`src/rtl/uart_cmd_pkg.sv`:
```
// ---------------------------------------------------------------------------
// uart_cmd_pkg
// Shared definitions for the UART command decoder:
//   - FSM state encoding (IDLE, PEND, DECODE, RESP)
//   - default command / terminator / response character constants
//   - fold_upper(): maps 'a'..'z' onto 'A'..'Z', every other byte unchanged
// ---------------------------------------------------------------------------
package uart_cmd_pkg;

  localparam logic [1:0] ST_IDLE   = 2'd0;
  localparam logic [1:0] ST_PEND   = 2'd1;
  localparam logic [1:0] ST_DECODE = 2'd2;
  localparam logic [1:0] ST_RESP   = 2'd3;

  localparam logic [7:0] DEF_CMD_RUN  = 8'h52;  // 'R'
  localparam logic [7:0] DEF_CMD_CLR  = 8'h43;  // 'C'
  localparam logic [7:0] DEF_CMD_MODE = 8'h4D;  // 'M'
  localparam logic [7:0] DEF_TERM     = 8'h0D;  // CR
  localparam logic [7:0] DEF_ACK_CHAR = 8'h4B;  // 'K'
  localparam logic [7:0] DEF_NAK_CHAR = 8'h3F;  // '?'
  localparam logic [7:0] CHR_LF       = 8'h0A;

  // Lowercase letters differ from uppercase only in bit 5.
  function automatic logic [7:0] fold_upper(input logic [7:0] b);
    if (b >= 8'h61 && b <= 8'h7A) begin
      return b & 8'hDF;
    end
    return b;
  endfunction

endpackage

```
`src/rtl/uart_cmd_decoder.sv`:
```
// ---------------------------------------------------------------------------
// uart_cmd_decoder
// Pops bytes from a first-word-fall-through RX FIFO, recognises single-char
// commands terminated by CR, drives the run/mode levels and the clear pulse,
// and optionally pushes an ACK/NAK byte into the TX FIFO.
//
// Ports
//   clk, rst     clock; synchronous active-high reset
//   rx_valid     RX FIFO not empty
//   rx_data      RX FIFO head byte
//   rx_rd        pop strobe (combinational, head consumed this cycle)
//   tx_full      TX FIFO full
//   tx_wr        push strobe into TX FIFO
//   tx_wdata     response byte, holds last pushed value while tx_wr=0
//   uart_enable  run level (toggled by CMD_RUN)
//   uart_mode    mode level (toggled by CMD_MODE)
//   uart_clear   one-cycle pulse (CMD_CLR)
//   err_cnt      illegal-byte counter, saturates at 8'hFF
// ---------------------------------------------------------------------------
module uart_cmd_decoder
  import uart_cmd_pkg::*;
#(
  parameter logic [7:0] CMD_RUN  = DEF_CMD_RUN,
  parameter logic [7:0] CMD_CLR  = DEF_CMD_CLR,
  parameter logic [7:0] CMD_MODE = DEF_CMD_MODE,
  parameter logic [7:0] TERM     = DEF_TERM,
  parameter logic [7:0] ACK_CHAR = DEF_ACK_CHAR,
  parameter logic [7:0] NAK_CHAR = DEF_NAK_CHAR,
  parameter logic       RESP_EN  = 1'b1
) (
  input  logic       clk,
  input  logic       rst,
  input  logic       rx_valid,
  input  logic [7:0] rx_data,
  output logic       rx_rd,
  input  logic       tx_full,
  output logic       tx_wr,
  output logic [7:0] tx_wdata,
  output logic       uart_enable,
  output logic       uart_mode,
  output logic       uart_clear,
  output logic [7:0] err_cnt
);

  function automatic logic [7:0] sat_inc(input logic [7:0] c);
    return (c == 8'hFF) ? c : c + 8'd1;
  endfunction

  logic [1:0] state;
  logic       pend_vld;
  logic [7:0] pend_cmd;
  logic [7:0] byte_reg;
  logic [7:0] byte_fold;
  logic [7:0] resp_byte;
  logic [7:0] tx_wdata_q;
  logic       is_cmd;

  assign byte_fold = fold_upper(byte_reg);
  assign is_cmd    = (byte_fold == CMD_RUN) || (byte_fold == CMD_CLR) ||
                     (byte_fold == CMD_MODE);

  // Pops only from the two waiting states; DECODE and RESP never pop, which
  // gives the FIFO empty flag a cycle to settle between consecutive pops.
  assign rx_rd    = ((state == ST_IDLE) || (state == ST_PEND)) && rx_valid;
  assign tx_wr    = RESP_EN && (state == ST_RESP) && !tx_full;
  assign tx_wdata = tx_wr ? resp_byte : tx_wdata_q;

  // Control: FSM, pending flag, output levels and counter
  always_ff @(posedge clk) begin
    if (rst) begin
      state       <= ST_IDLE;
      pend_vld    <= 1'b0;
      uart_enable <= 1'b0;
      uart_mode   <= 1'b0;
      uart_clear  <= 1'b0;
      err_cnt     <= 8'h00;
      tx_wdata_q  <= 8'h00;
    end else begin
      uart_clear <= 1'b0;
      case (state)
        ST_IDLE, ST_PEND: begin
          if (rx_valid) state <= ST_DECODE;
        end
        ST_DECODE: begin
          if (is_cmd) begin
            pend_vld <= 1'b1;
            state    <= ST_PEND;
          end else if (byte_fold == TERM) begin
            if (pend_vld) begin
              pend_vld <= 1'b0;
              if (pend_cmd == CMD_RUN)  uart_enable <= ~uart_enable;
              if (pend_cmd == CMD_MODE) uart_mode   <= ~uart_mode;
              if (pend_cmd == CMD_CLR)  uart_clear  <= 1'b1;
              state <= ST_RESP;
            end else begin
              state <= ST_IDLE;
            end
          end else if (byte_fold == CHR_LF) begin
            state <= pend_vld ? ST_PEND : ST_IDLE;
          end else begin
            pend_vld <= 1'b0;
            err_cnt  <= sat_inc(err_cnt);
            state    <= ST_RESP;
          end
        end
        default: begin  // ST_RESP
          if (tx_wr) tx_wdata_q <= resp_byte;
          if (!RESP_EN || !tx_full) state <= ST_IDLE;
        end
      endcase
    end
  end

  // Data: captured byte, pending command, response byte (no reset needed)
  always_ff @(posedge clk) begin
    if (rx_rd) byte_reg <= rx_data;
    if (state == ST_DECODE) begin
      if (is_cmd) pend_cmd <= byte_fold;
      resp_byte <= (byte_fold == TERM) ? ACK_CHAR : NAK_CHAR;
    end
  end

endmodule
```
`config.mk`:
```
export PLATFORM = asap7
export DESIGN_NAME = uart_cmd_decoder
export DESIGN_NICKNAME = d
export VERILOG_FILES = /design/src/rtl/uart_cmd_pkg.sv /design/src/rtl/uart_cmd_decoder.sv
export SDC_FILE = /design/constraint.sdc
export NUM_CORES = 1
export LEC_CHECK = 0
export BUFFER_PORTS_ARGS = -buffer_cell BUFx2_ASAP7_75t_R
export CORE_ASPECT_RATIO = 0.9
export CORE_MARGIN = 1
export CORE_UTILIZATION = 40
export CORNER = TC
export CTS_CLUSTER_DIAMETER = 5
export CTS_CLUSTER_SIZE = 28
export DETAILED_ROUTE_END_ITERATION = 7
export PLACE_DENSITY = 0.6
export SYNTH_ARGS = -nofsm -noshare
export SYNTH_HDL_FRONTEND = slang
export SYNTH_SLANG_ARGS = --single-unit
```
`constraint.sdc`:
```
# times in ps, capacitances in fF
create_clock -name clk -period 800 [get_ports clk]
set_clock_uncertainty 15 [all_clocks]
set_input_delay 120 -clock clk [delete_from_list [all_inputs] [get_ports clk]]
set_output_delay 120 -clock clk [all_outputs]
set_load 1 [all_outputs]
```
==> results of run 1 <==
[worst min path at each step]
stage | from | end | slack, ps
floorplan | resp_byte[5]$_DFFE_PP_ | resp_byte[5]$_DFFE_PP_ | 36
global placement | resp_byte[5]$_DFFE_PP_ | resp_byte[5]$_DFFE_PP_ | 39
detailed placement | resp_byte[5]$_DFFE_PP_ | resp_byte[5]$_DFFE_PP_ | 39
CTS | resp_byte[5]$_DFFE_PP_ | resp_byte[5]$_DFFE_PP_ | 38
global route | resp_byte[5]$_DFFE_PP_ | resp_byte[5]$_DFFE_PP_ | 40
finish | resp_byte[5]$_DFFE_PP_ | resp_byte[5]$_DFFE_PP_ | 37
[cell usage after synthesis (2+ instances only)]
master	instances
OR3x1	8
BUFx2	3
AND4x1	6
XNOR2x1	2
DFFHQNx1	40
AO21x1	12
OR2x2	2
OA21x2	6
AND5x1	2
AND3x2	2
NAND2x1	9
OR4x1	3
OA211x2	4
AOI21x1	8
INVx1	27
BUFx6f	2
AND2x2	15
AND3x1	5
OAI21x1	6
OR4x2	2
NOR2x1	15
[layout make-up]
type / count / area share (%)
clock buffers: 7 / 2.20
multi-input cells: 115 / 40.2
well taps: 54 / 5.40
inverters: 28 / 4.25
flip-flops and latches: 40 / 40.0
repair buffers: 32 / 8.00
[layer usage]
metal	part of all wire, %	vias to the layer above	global-route usage, %
M4	8.1	15	2.79
M7	0	-	0
M6	0	0	0
M3	42	58	9.32
M5	2.6	0	1.49
M1	-	691	-
M2	48	797	12.1
[placed cells by master (no fill, tap or decap)]
| cell type | Yosys | routed |
|---|---|---|
| DFFHQNx1 | 40 | 40 |
| NAND2x1 | 9 | 9 |
| AND3x1 | 5 | 5 |
| AOI21x1 | 8 | 8 |
| OR3x1 | 8 | 8 |
| AND2x2 | 15 | 15 |
| XNOR2x1 | 2 | 2 |
| AND2x4 | 1 | 1 |
| XNOR2x2 | 1 | 1 |
| OAI21x1 | 6 | 6 |
| OR5x2 | 1 | 1 |
| OR4x2 | 2 | 2 |
| INVx1 | 27 | 27 |
| OAI22x1 | 1 | 1 |
| AND5x1 | 2 | 2 |
| AO221x1 | 1 | 1 |
| AND4x2 | 1 | 1 |
| XOR2x2 | 1 | 1 |
| AO21x1 | 12 | 12 |
| BUFx2 | 3 | 38 |
| OR4x1 | 3 | 3 |
| NOR2x1 | 15 | 15 |
| INVx2 | 1 | 1 |
| OA211x2 | 4 | 4 |
| BUFx10 | 0 | 1 |
| OA21x2 | 6 | 6 |
| AND3x2 | 2 | 2 |
| AND5x2 | 1 | 1 |
| OR2x2 | 2 | 2 |
| AND4x1 | 6 | 6 |
[metrics by stage]
step           area, sq um  worst slack [ps]  util, %
4_1_cts               29.2               398     48.1
3_5_place_dp          28.5               398     47.1
2_1_floorplan         25.2               447        -
6_report              29.2               399     48.1
3_3_place_gp          28.5               401     47.1
5_1_grt               29.2               387     48.1
[critical path, delay by kind of cell]
kind          cells  cell delay (ps)
buf+inv           3               71
simple gates      2               73
[cells by family (layout without fill, tap and decap cells)]
kind of cell	after synthesis	after routing
AO/OA/AOI/OAI	38	38
flip-flops	40	40
XOR/XNOR	4	4
AND/OR/NAND/NOR	73	73
buffers and inverters	34	67
[where the power goes]
part	leakage (nW)	switching, mW	internal, mW
Sequential	8.90	0.00708	0.0726
Clock	0.716	0.0181	0.0128
Combinational	16.6	0.0101	0.0108
==> run_results.csv, run 1 <==
group,metric,value,unit
timing,setup_tns,0,ps
finish,area_growth,15.7,%
power_and_ir_drop,irDropWorstVdd,0.948,mV
timing,hold_ws,37.4,ps
yosys,ys_top_cells_by_area,"DFFHQNx1 46%, AND2x2 5.2%, NOR2x1 5.2%, INVx1 4.7%, AO21x1 4.2%",
floorplan,initial_core_util,41.6,%
floorplan,die_h,9.53,um
critical_path,reg2reg_depth,6,
yosys,synth_area,25.2,sq um
yosys,synthSimpleGateAreaFrac,27.7,%
finish,fill_cells,351,
yosys,synth-seq-cells,40,
run_status,status,"finished, final reports clean",
clock_tree,path_clk_slew,35,ps
timing,finalSetupViolCount,0,
floorplan,placementRows,27,
critical_path,slowest_delay,59,ps
placed_design,io_buffers,32,
critical_path,cp.arrival,266,ps
yosys,syn-mean-instance-area,0.133,sq um
clock_tree,cts_setup_buffers,0,
clock_tree,cts-buffers-inserted,5,
worst_hold_path,min_path_cells,1,
critical_path,startpoint,"tx_full",
floorplan,core_area,60.6,sq um
critical_path,crit_slowest_cell,"OR3x1",
critical_path,critPathCapture,"tx_wdata[7]",
clock_tree,clk_latency,53,ps
floorplan,die_area,98.9,sq um
drt,totalWireLength,384,um
yosys,synth_top_area_share,46.2,%
yosys,synthCells,189,
power_and_ir_drop,power.total,0.131,mW
drt,drc,0,
critical_path,reg2reg_to,"uart_mode$_SDFFE_PP0P_",
finish,antenna_cells,0,
placed_design,place_hpwl,295,um
finish,layout.nets,234,
clock_tree,cts.path.max_buffers,2,
worst_hold_path,min_path_type,"reg2reg",
global_route,grt_max_degree,20,
timing,relSlewSlack,73.5,%
drt,wl_m3,160,um
drt,wl_m2,183,um
critical_path,required,665,ps
global_route,grtUsageTotal,5.26,%
yosys,ys.flop_type,"DFFHQNx1",
critical_path,r2r_slack,488,ps
placed_design,gp_congestion,0.511,
yosys,yosys_warnings,1,
drt,wl_per_cell,1.39,um
drt,num_vias,1561,
critical_path,start_kind,"input pin",
finish,seq_area,11.7,sq um
drt,vias_per_cell,5.66,
clock_tree,ctsHoldBuffers,0,
yosys,synth_top_area_cell,"DFFHQNx1",
drt,drt_iter0_markers,19,
drt,detail-route-antenna-nets,0,
critical_path,endpoint_kind,"output pin",
timing,finalMaxSlewViolations,0,
critical_path,crit_top_cell,"BUFx2",
global_route,grt_first_pass_wirelength,675,um
clock_tree,cts-root-buf,"BUFx2",
timing,hold_viol_final,0,
floorplan,die_w,10.4,um
drt,wl_m4,31,um
run,drv_cap,0,
yosys,synth_nets,201,
yosys,synth_fa_ha_area_share,0,%
finish,fin_cells,276,
clock_tree,ctsResizeCount,0,
yosys,synth_xor_xnor_area_share,2.66,%
power_and_ir_drop,p_per_area,4510,nW/um^2
critical_path,path_max_fanout,9,
placed_design,dp.cells,269,
critical_path,crit_chain,"BUFx2 > OR3x1 > INVx1 > NOR2x1 > BUFx2",
yosys,ys_seq_area_share,46.2,%
drt,first_pass_iters,2,
clock_tree,ctsHtreeMaxLevel,2,
finish,multi_input_area,11.7,sq um
floorplan,pin_count,33,
yosys,yosysUniqueCellTypes,31,
clock_tree,cts_tree,"done",
yosys,async_flop_share,0,%
global_route,grt_pass1_vias,1509,
clock_tree,clock-sinks,40,
critical_path,reg2reg_from,"byte_reg[4]$_DFFE_PP_",
timing,max_freq,2500,MHz
timing,rsz0062_at_grt,"false",
timing,fin_crit,401,ps
timing,period_share,50.1,%
finish,drive_gt1_share,34.7,%
global_route,grt.overflow.total,0,
timing,tightestPinTransition,84.8,ps
yosys,synth_compound_area_share,16.1,%
power_and_ir_drop,p_leak,26.2,nW
yosys,synth_comb_area_leader,"simple AND/OR/NAND/NOR gates",
critical_path,crit_type,"in2out",
(Power assumes the default switching activity.)
==> run 2: changes to the inputs <==
PLACE_DENSITY = 0.62   (was 0.6)
clock period = 340 ps   (was 800 ps; I/O delays follow)
==> run 2 against run 1 <==
Against the previous run:
- sequential share of layout area is 1.0 points lower
- setup slack worse by 380 ps
- clock-buffer cell count is the same
- combinational power increased to 2.5 times the previous value
- die area stayed put
- largest power group unchanged
==> run_results.csv, run 2 (synthesized netlist as in run 1, its figures left out) <==
group,metric,value,unit
floorplan,placementRows,27,
clock_tree,ctsHtreeMaxLevel,2,
clock_tree,cts.path.max_buffers,2,
drt,vias_per_cell,5.78,
critical_path,reg2reg_to,"uart_mode$_SDFFE_PP0P_",
drt,detail-route-antenna-nets,0,
drt,drt_iter0_markers,27,
critical_path,crit_slowest_cell,"DFFHQNx1",
finish,design_area,29.9,sq um
critical_path,r2r_slack,32,ps
global_route,grt.overflow.total,0,
critical_path,start_kind,"register",
power_and_ir_drop,p_leak,27.1,nW
critical_path,path_max_fanout,9,
critical_path,reg2reg_from,"byte_reg[4]$_DFFE_PP_",
floorplan,initial_core_util,41.6,%
clock_tree,clock-sinks,40,
placed_design,io_buffers,32,
timing,tightestPinTransition,81.7,ps
finish,antenna_cells,0,
timing,period_share,93.3,%
global_route,grt_max_degree,20,
critical_path,cp_top_family,"simple AND/OR/NAND/NOR gates",
critical_path,cp.arrival,251,ps
finish,final_cell_mix,"47 x BUFx2, 40 x DFFHQNx1, 27 x INVx1, 15 x NOR2x1, 15 x AND2x2",
floorplan,die_area,98.9,sq um
placed_design,gp_congestion,0.505,
finish,fin_util,49.4,%
clock_tree,cts-root-buf,"BUFx2",
timing,rsz0062_at_grt,"false",
critical_path,endpoint_kind,"output pin",
worst_hold_path,min_path_type,"in2reg",
finish,layout.nets,244,
drt,totalWireLength,399,um
placed_design,pre_cts_slack,34.1,ps
finish,area_growth,18.7,%
run_status,status,"finished, final reports clean",
critical_path,crit_chain,"OR3x2 > NAND2x1 > OA21x2 > BUFx2",
placed_design,place_hpwl,294,um
worst_hold_path,min_to,"err_cnt[7]$_SDFFE_PP0P_",
clock_tree,clk_latency,53,ps
timing,finalMaxSlewViolations,0,
clock_tree,cts_tree,"done",
run,drv_cap,0,
timing,hold_ws,9.29,ps
power_and_ir_drop,irDropWorstVdd,3.11,mV
drt,first_pass_iters,3,
power_and_ir_drop,power.total,0.313,mW
power_and_ir_drop,p_per_area,10500,nW/um^2
timing,setup_tns,0,ps
timing,relSlewSlack,74.5,%
placed_design,dp.cells,270,
timing,setup_ws,22.8,ps
clock_tree,cts-buffers-inserted,5,
timing,fin_crit,317,ps
timing,hold_viol_final,0,
timing,max_freq,3150,MHz
floorplan,pin_count,33,
critical_path,slowest_delay,75,ps
global_route,grtUsageTotal,5.31,%
timing,finalSetupViolCount,0,
clock_tree,path_clk_slew,35,ps
finish,final_common_cell,"BUFx2",
critical_path,crit_type,"reg2out",
critical_path,required,274,ps
floorplan,die_w,10.4,um
worst_hold_path,min_path_cells,3,
global_route,grt_first_pass_wirelength,677,um
finish,drive_gt1_share,37.9,%
drt,drc,0,
global_route,grt_pass1_vias,1555,
drt,num_vias,1654,
critical_path,critPathBufInv,1,
finish,fin_cells,286,
worst_hold_path,hp-start,"rst",
critical_path,reg2reg_depth,6,
floorplan,die_h,9.53,um
drt,wl_per_cell,1.40,um
floorplan,core_area,60.6,sq um
placed_design,placed_area,28.6,sq um
[run 2: cell count changes in the layout (fill, tap and decap cells not counted)]
cell,delta
BUFx2,+9
BUFx3,+1
OR3x2,+1
OR3x1,-1
[run 2: final cells by class]
type                       count  area, sq um
timing repair buffer          42         3.08
fill                         339         30.7
tap                           54         1.57
multi-input combinational    115         11.7
inverter                      28         1.24
clock buffer                   7        0.642
sequential                    40         11.7
[run 2: worst register-to-register path: stages, from the launching register on]
cell      delay [ps]
DFFHQNx1          75
AND4x2            50
AND4x1            33
AND5x1            44
AND4x1            37
XNOR2x1           24
AND2x4            21
[run 2: timing repair]
item | CTS | global route
resized for setup | 0 | 1
hold endpoints to repair | 10 | 0
setup buffers | 0 | 0
hold buffers | 9 | 0
setup endpoints to repair | 0 | 2
[run 2: worst max path at each step]
stage / slack (ps) / cells past startpoint / to / from
2_1_floorplan: 44 / 8 / err_cnt[3]$_SDFFE_PP0P_ / byte_reg[4]$_DFFE_PP_
3_5_place_dp: 34 / 6 / uart_mode$_SDFFE_PP0P_ / byte_reg[4]$_DFFE_PP_
5_1_grt: 10 / 4 / tx_wdata[7] / state[0]$_SDFFE_PP0P_
3_3_place_gp: 37 / 6 / uart_mode$_SDFFE_PP0P_ / byte_reg[4]$_DFFE_PP_
6_report: 23 / 4 / tx_wdata[6] / state[0]$_SDFFE_PP0P_
4_1_cts: 9 / 4 / tx_wdata[7] / state[0]$_SDFFE_PP0P_
[run 2: per-layer routing]
layer	GRT usage (%)	vias up	wire [um]
M6	0	0	0
M4	2.55	14	25
M3	9.49	55	171
M7	0	-	0
M1	-	710	-
M5	1.67	0	12
M2	12.3	875	189
[run 2: report_power, final]
part | total (mW) | internal [mW] | switching (mW)
combinational | 0.0528 | 0.0273 | 0.0255
clock | 0.0733 | 0.0302 | 0.0431
sequential | 0.187 | 0.171 | 0.0162
total | 0.313 | 0.228 | 0.0847
==> run 3: changes to the inputs <==
CELL_PAD_IN_SITES_DETAIL_PLACEMENT = 1   (was not set)
CELL_PAD_IN_SITES_GLOBAL_PLACEMENT = 2   (was not set)
CORE_UTILIZATION = 33   (was 40)
PLACE_DENSITY = 0.75   (was 0.62)
==> run 3 against run 2 <==
Against the previous run:
- critical path depth is the same
- first-iteration DRC count shrank 33%
- total power shrank 1.3%
- largest cell class unchanged
- core utilization shrank 8.9 points
==> run_results.csv, run 3 (synthesized netlist as in run 1, its figures left out) <==
group,metric,value,unit
drt,drc,0,
drt,wl_per_cell,1.48,um
power_and_ir_drop,p_per_area,10300,nW/um^2
clock_tree,cts_tree,"done",
floorplan,die_h,10.3,um
global_route,grt_first_pass_wirelength,712,um
global_route,grt.overflow.total,0,
drt,first_pass_iters,2,
finish,drive_gt1_share,37.9,%
run_status,status,"finished, final reports clean",
timing,setup_tns,0,ps
placed_design,pre_cts_slack,34.5,ps
finish,area_growth,19.2,%
finish,final_cell_mix,"46 x BUFx2, 40 x DFFHQNx1, 27 x INVx1, 15 x NOR2x1, 15 x AND2x2",
clock_tree,cts-buffers-inserted,5,
timing,max_freq,3150,MHz
clock_tree,ctsHtreeMaxLevel,2,
critical_path,endpoint_kind,"output pin",
finish,fill_cells,487,
finish,antenna_cells,0,
floorplan,initial_core_util,33.9,%
clock_tree,path_clk_slew,37,ps
timing,relSlewSlack,74.9,%
drt,vias_per_cell,5.66,
floorplan,die_w,11.2,um
global_route,grt_pass1_vias,1616,
placed_design,io_buffers,32,
critical_path,cp.arrival,252,ps
drt,detail-route-antenna-nets,0,
timing,fin_crit,318,ps
drt,drt_iter0_markers,18,
drt,totalWireLength,433,um
clock_tree,cts.path.max_buffers,2,
finish,multi_input_area,11.7,sq um
floorplan,pin_count,33,
clock_tree,clock-sinks,40,
timing,finalSetupViolCount,0,
timing,rsz0062_at_grt,"false",
clock_tree,clk_latency,54,ps
finish,final_common_cell,"BUFx2",
drt,num_vias,1653,
finish,layout.nets,244,
critical_path,path_max_fanout,9,
run,drv_cap,0,
finish,seq_area,11.7,sq um
floorplan,die_area,115,sq um
global_route,grt_max_degree,20,
clock_tree,cts-root-buf,"BUFx2",
critical_path,required,274,ps
critical_path,crit_type,"reg2out",
timing,setup_ws,22.5,ps
power_and_ir_drop,p_leak,27.0,nW
timing,tightestPinTransition,80.4,ps
placed_design,place_hpwl,330,um
placed_design,gp_congestion,0.496,
critical_path,start_kind,"register",
floorplan,placementRows,30,
floorplan,core_area,74.4,sq um
timing,finalMaxSlewViolations,0,
timing,period_share,93.4,%
worst_hold_path,min_path_type,"in2reg",
global_route,grtUsageTotal,4.76,%
power_and_ir_drop,irDropWorstVdd,1.84,mV
timing,hold_viol_final,0,
run 3: changes by cell type in the layout (fill, tap and decap cells not counted):
| cell | previous run | this run |
|---|---|---|
| BUFx10 | 1 | 0 |
| BUFx2 | 47 | 46 |
| BUFx4f | 0 | 2 |
run 3: worst paths after layout:
check / slack [ps] / cells past startpoint / startpoint / to
setup / recovery: 22 / 4 / state[0]$_SDFFE_PP0P_ / tx_wdata[6]
hold / removal: 8 / 3 / rst / err_cnt[7]$_SDFFE_PP0P_
setup reg to reg: 32 / 6 / byte_reg[4]$_DFFE_PP_ / uart_mode$_SDFFE_PP0P_
hold reg to reg: 38 / 1 / resp_byte[5]$_DFFE_PP_ / resp_byte[5]$_DFFE_PP_
run 3: per-layer routing:
metal	track usage [%]	routed length, um	share of wire [%]	up-vias
M5	1.49	11	2.5	0
M1	-	-	-	710
M4	2.47	30	6.9	15
M6	0	0	0	0
M7	0	0	0	-
M2	11.6	207	48	874
M3	8.06	182	42	54
run 3: what timing repair did:
item / 4_1_cts / 5_1_grt
hold buffers: 9 / 0
endpoints found under the setup margin: 0 / 2
resized for setup: 0 / 1
hold endpoints to repair: 10 / 0
setup buffers: 0 / 0
run 3: through the flow:
stage          cell area (sq um)  hold slack (ps)  instances  total power, mW  util [%]
2_1_floorplan               25.2             30.7        189            0.236         -
3_3_place_gp                28.8             38.7        276            0.245      38.7
3_5_place_dp                28.8             39.2        276            0.245      38.7
4_1_cts                     30.0             7.78        292            0.311      40.4
5_1_grt                     30.1             5.89        292            0.319      40.4
6_report                    30.1             8.12        292            0.309      40.4
run 3: cell type report:
cell class / instances / area share [%]
Multi-Input combinational cell: 115 / 39.0
Inverter: 28 / 4.12
Timing Repair Buffer: 42 / 10.2
Tap cell: 60 / 5.82
Sequential cell: 40 / 38.8
Clock buffer: 7 / 1.99
run 3: power by group:
group | internal [mW] | total, mW | switching, mW
sequential | 0.171 | 0.187 | 0.0158
combinational | 0.0273 | 0.0530 | 0.0256
clock | 0.0257 | 0.0693 | 0.0435
run 3: critical path, stage by stage (launching register included):
cell	delay, ps
DFFHQNx1	75
OR3x2	61
NAND2x1	18
OA21x2	25
BUFx2	19
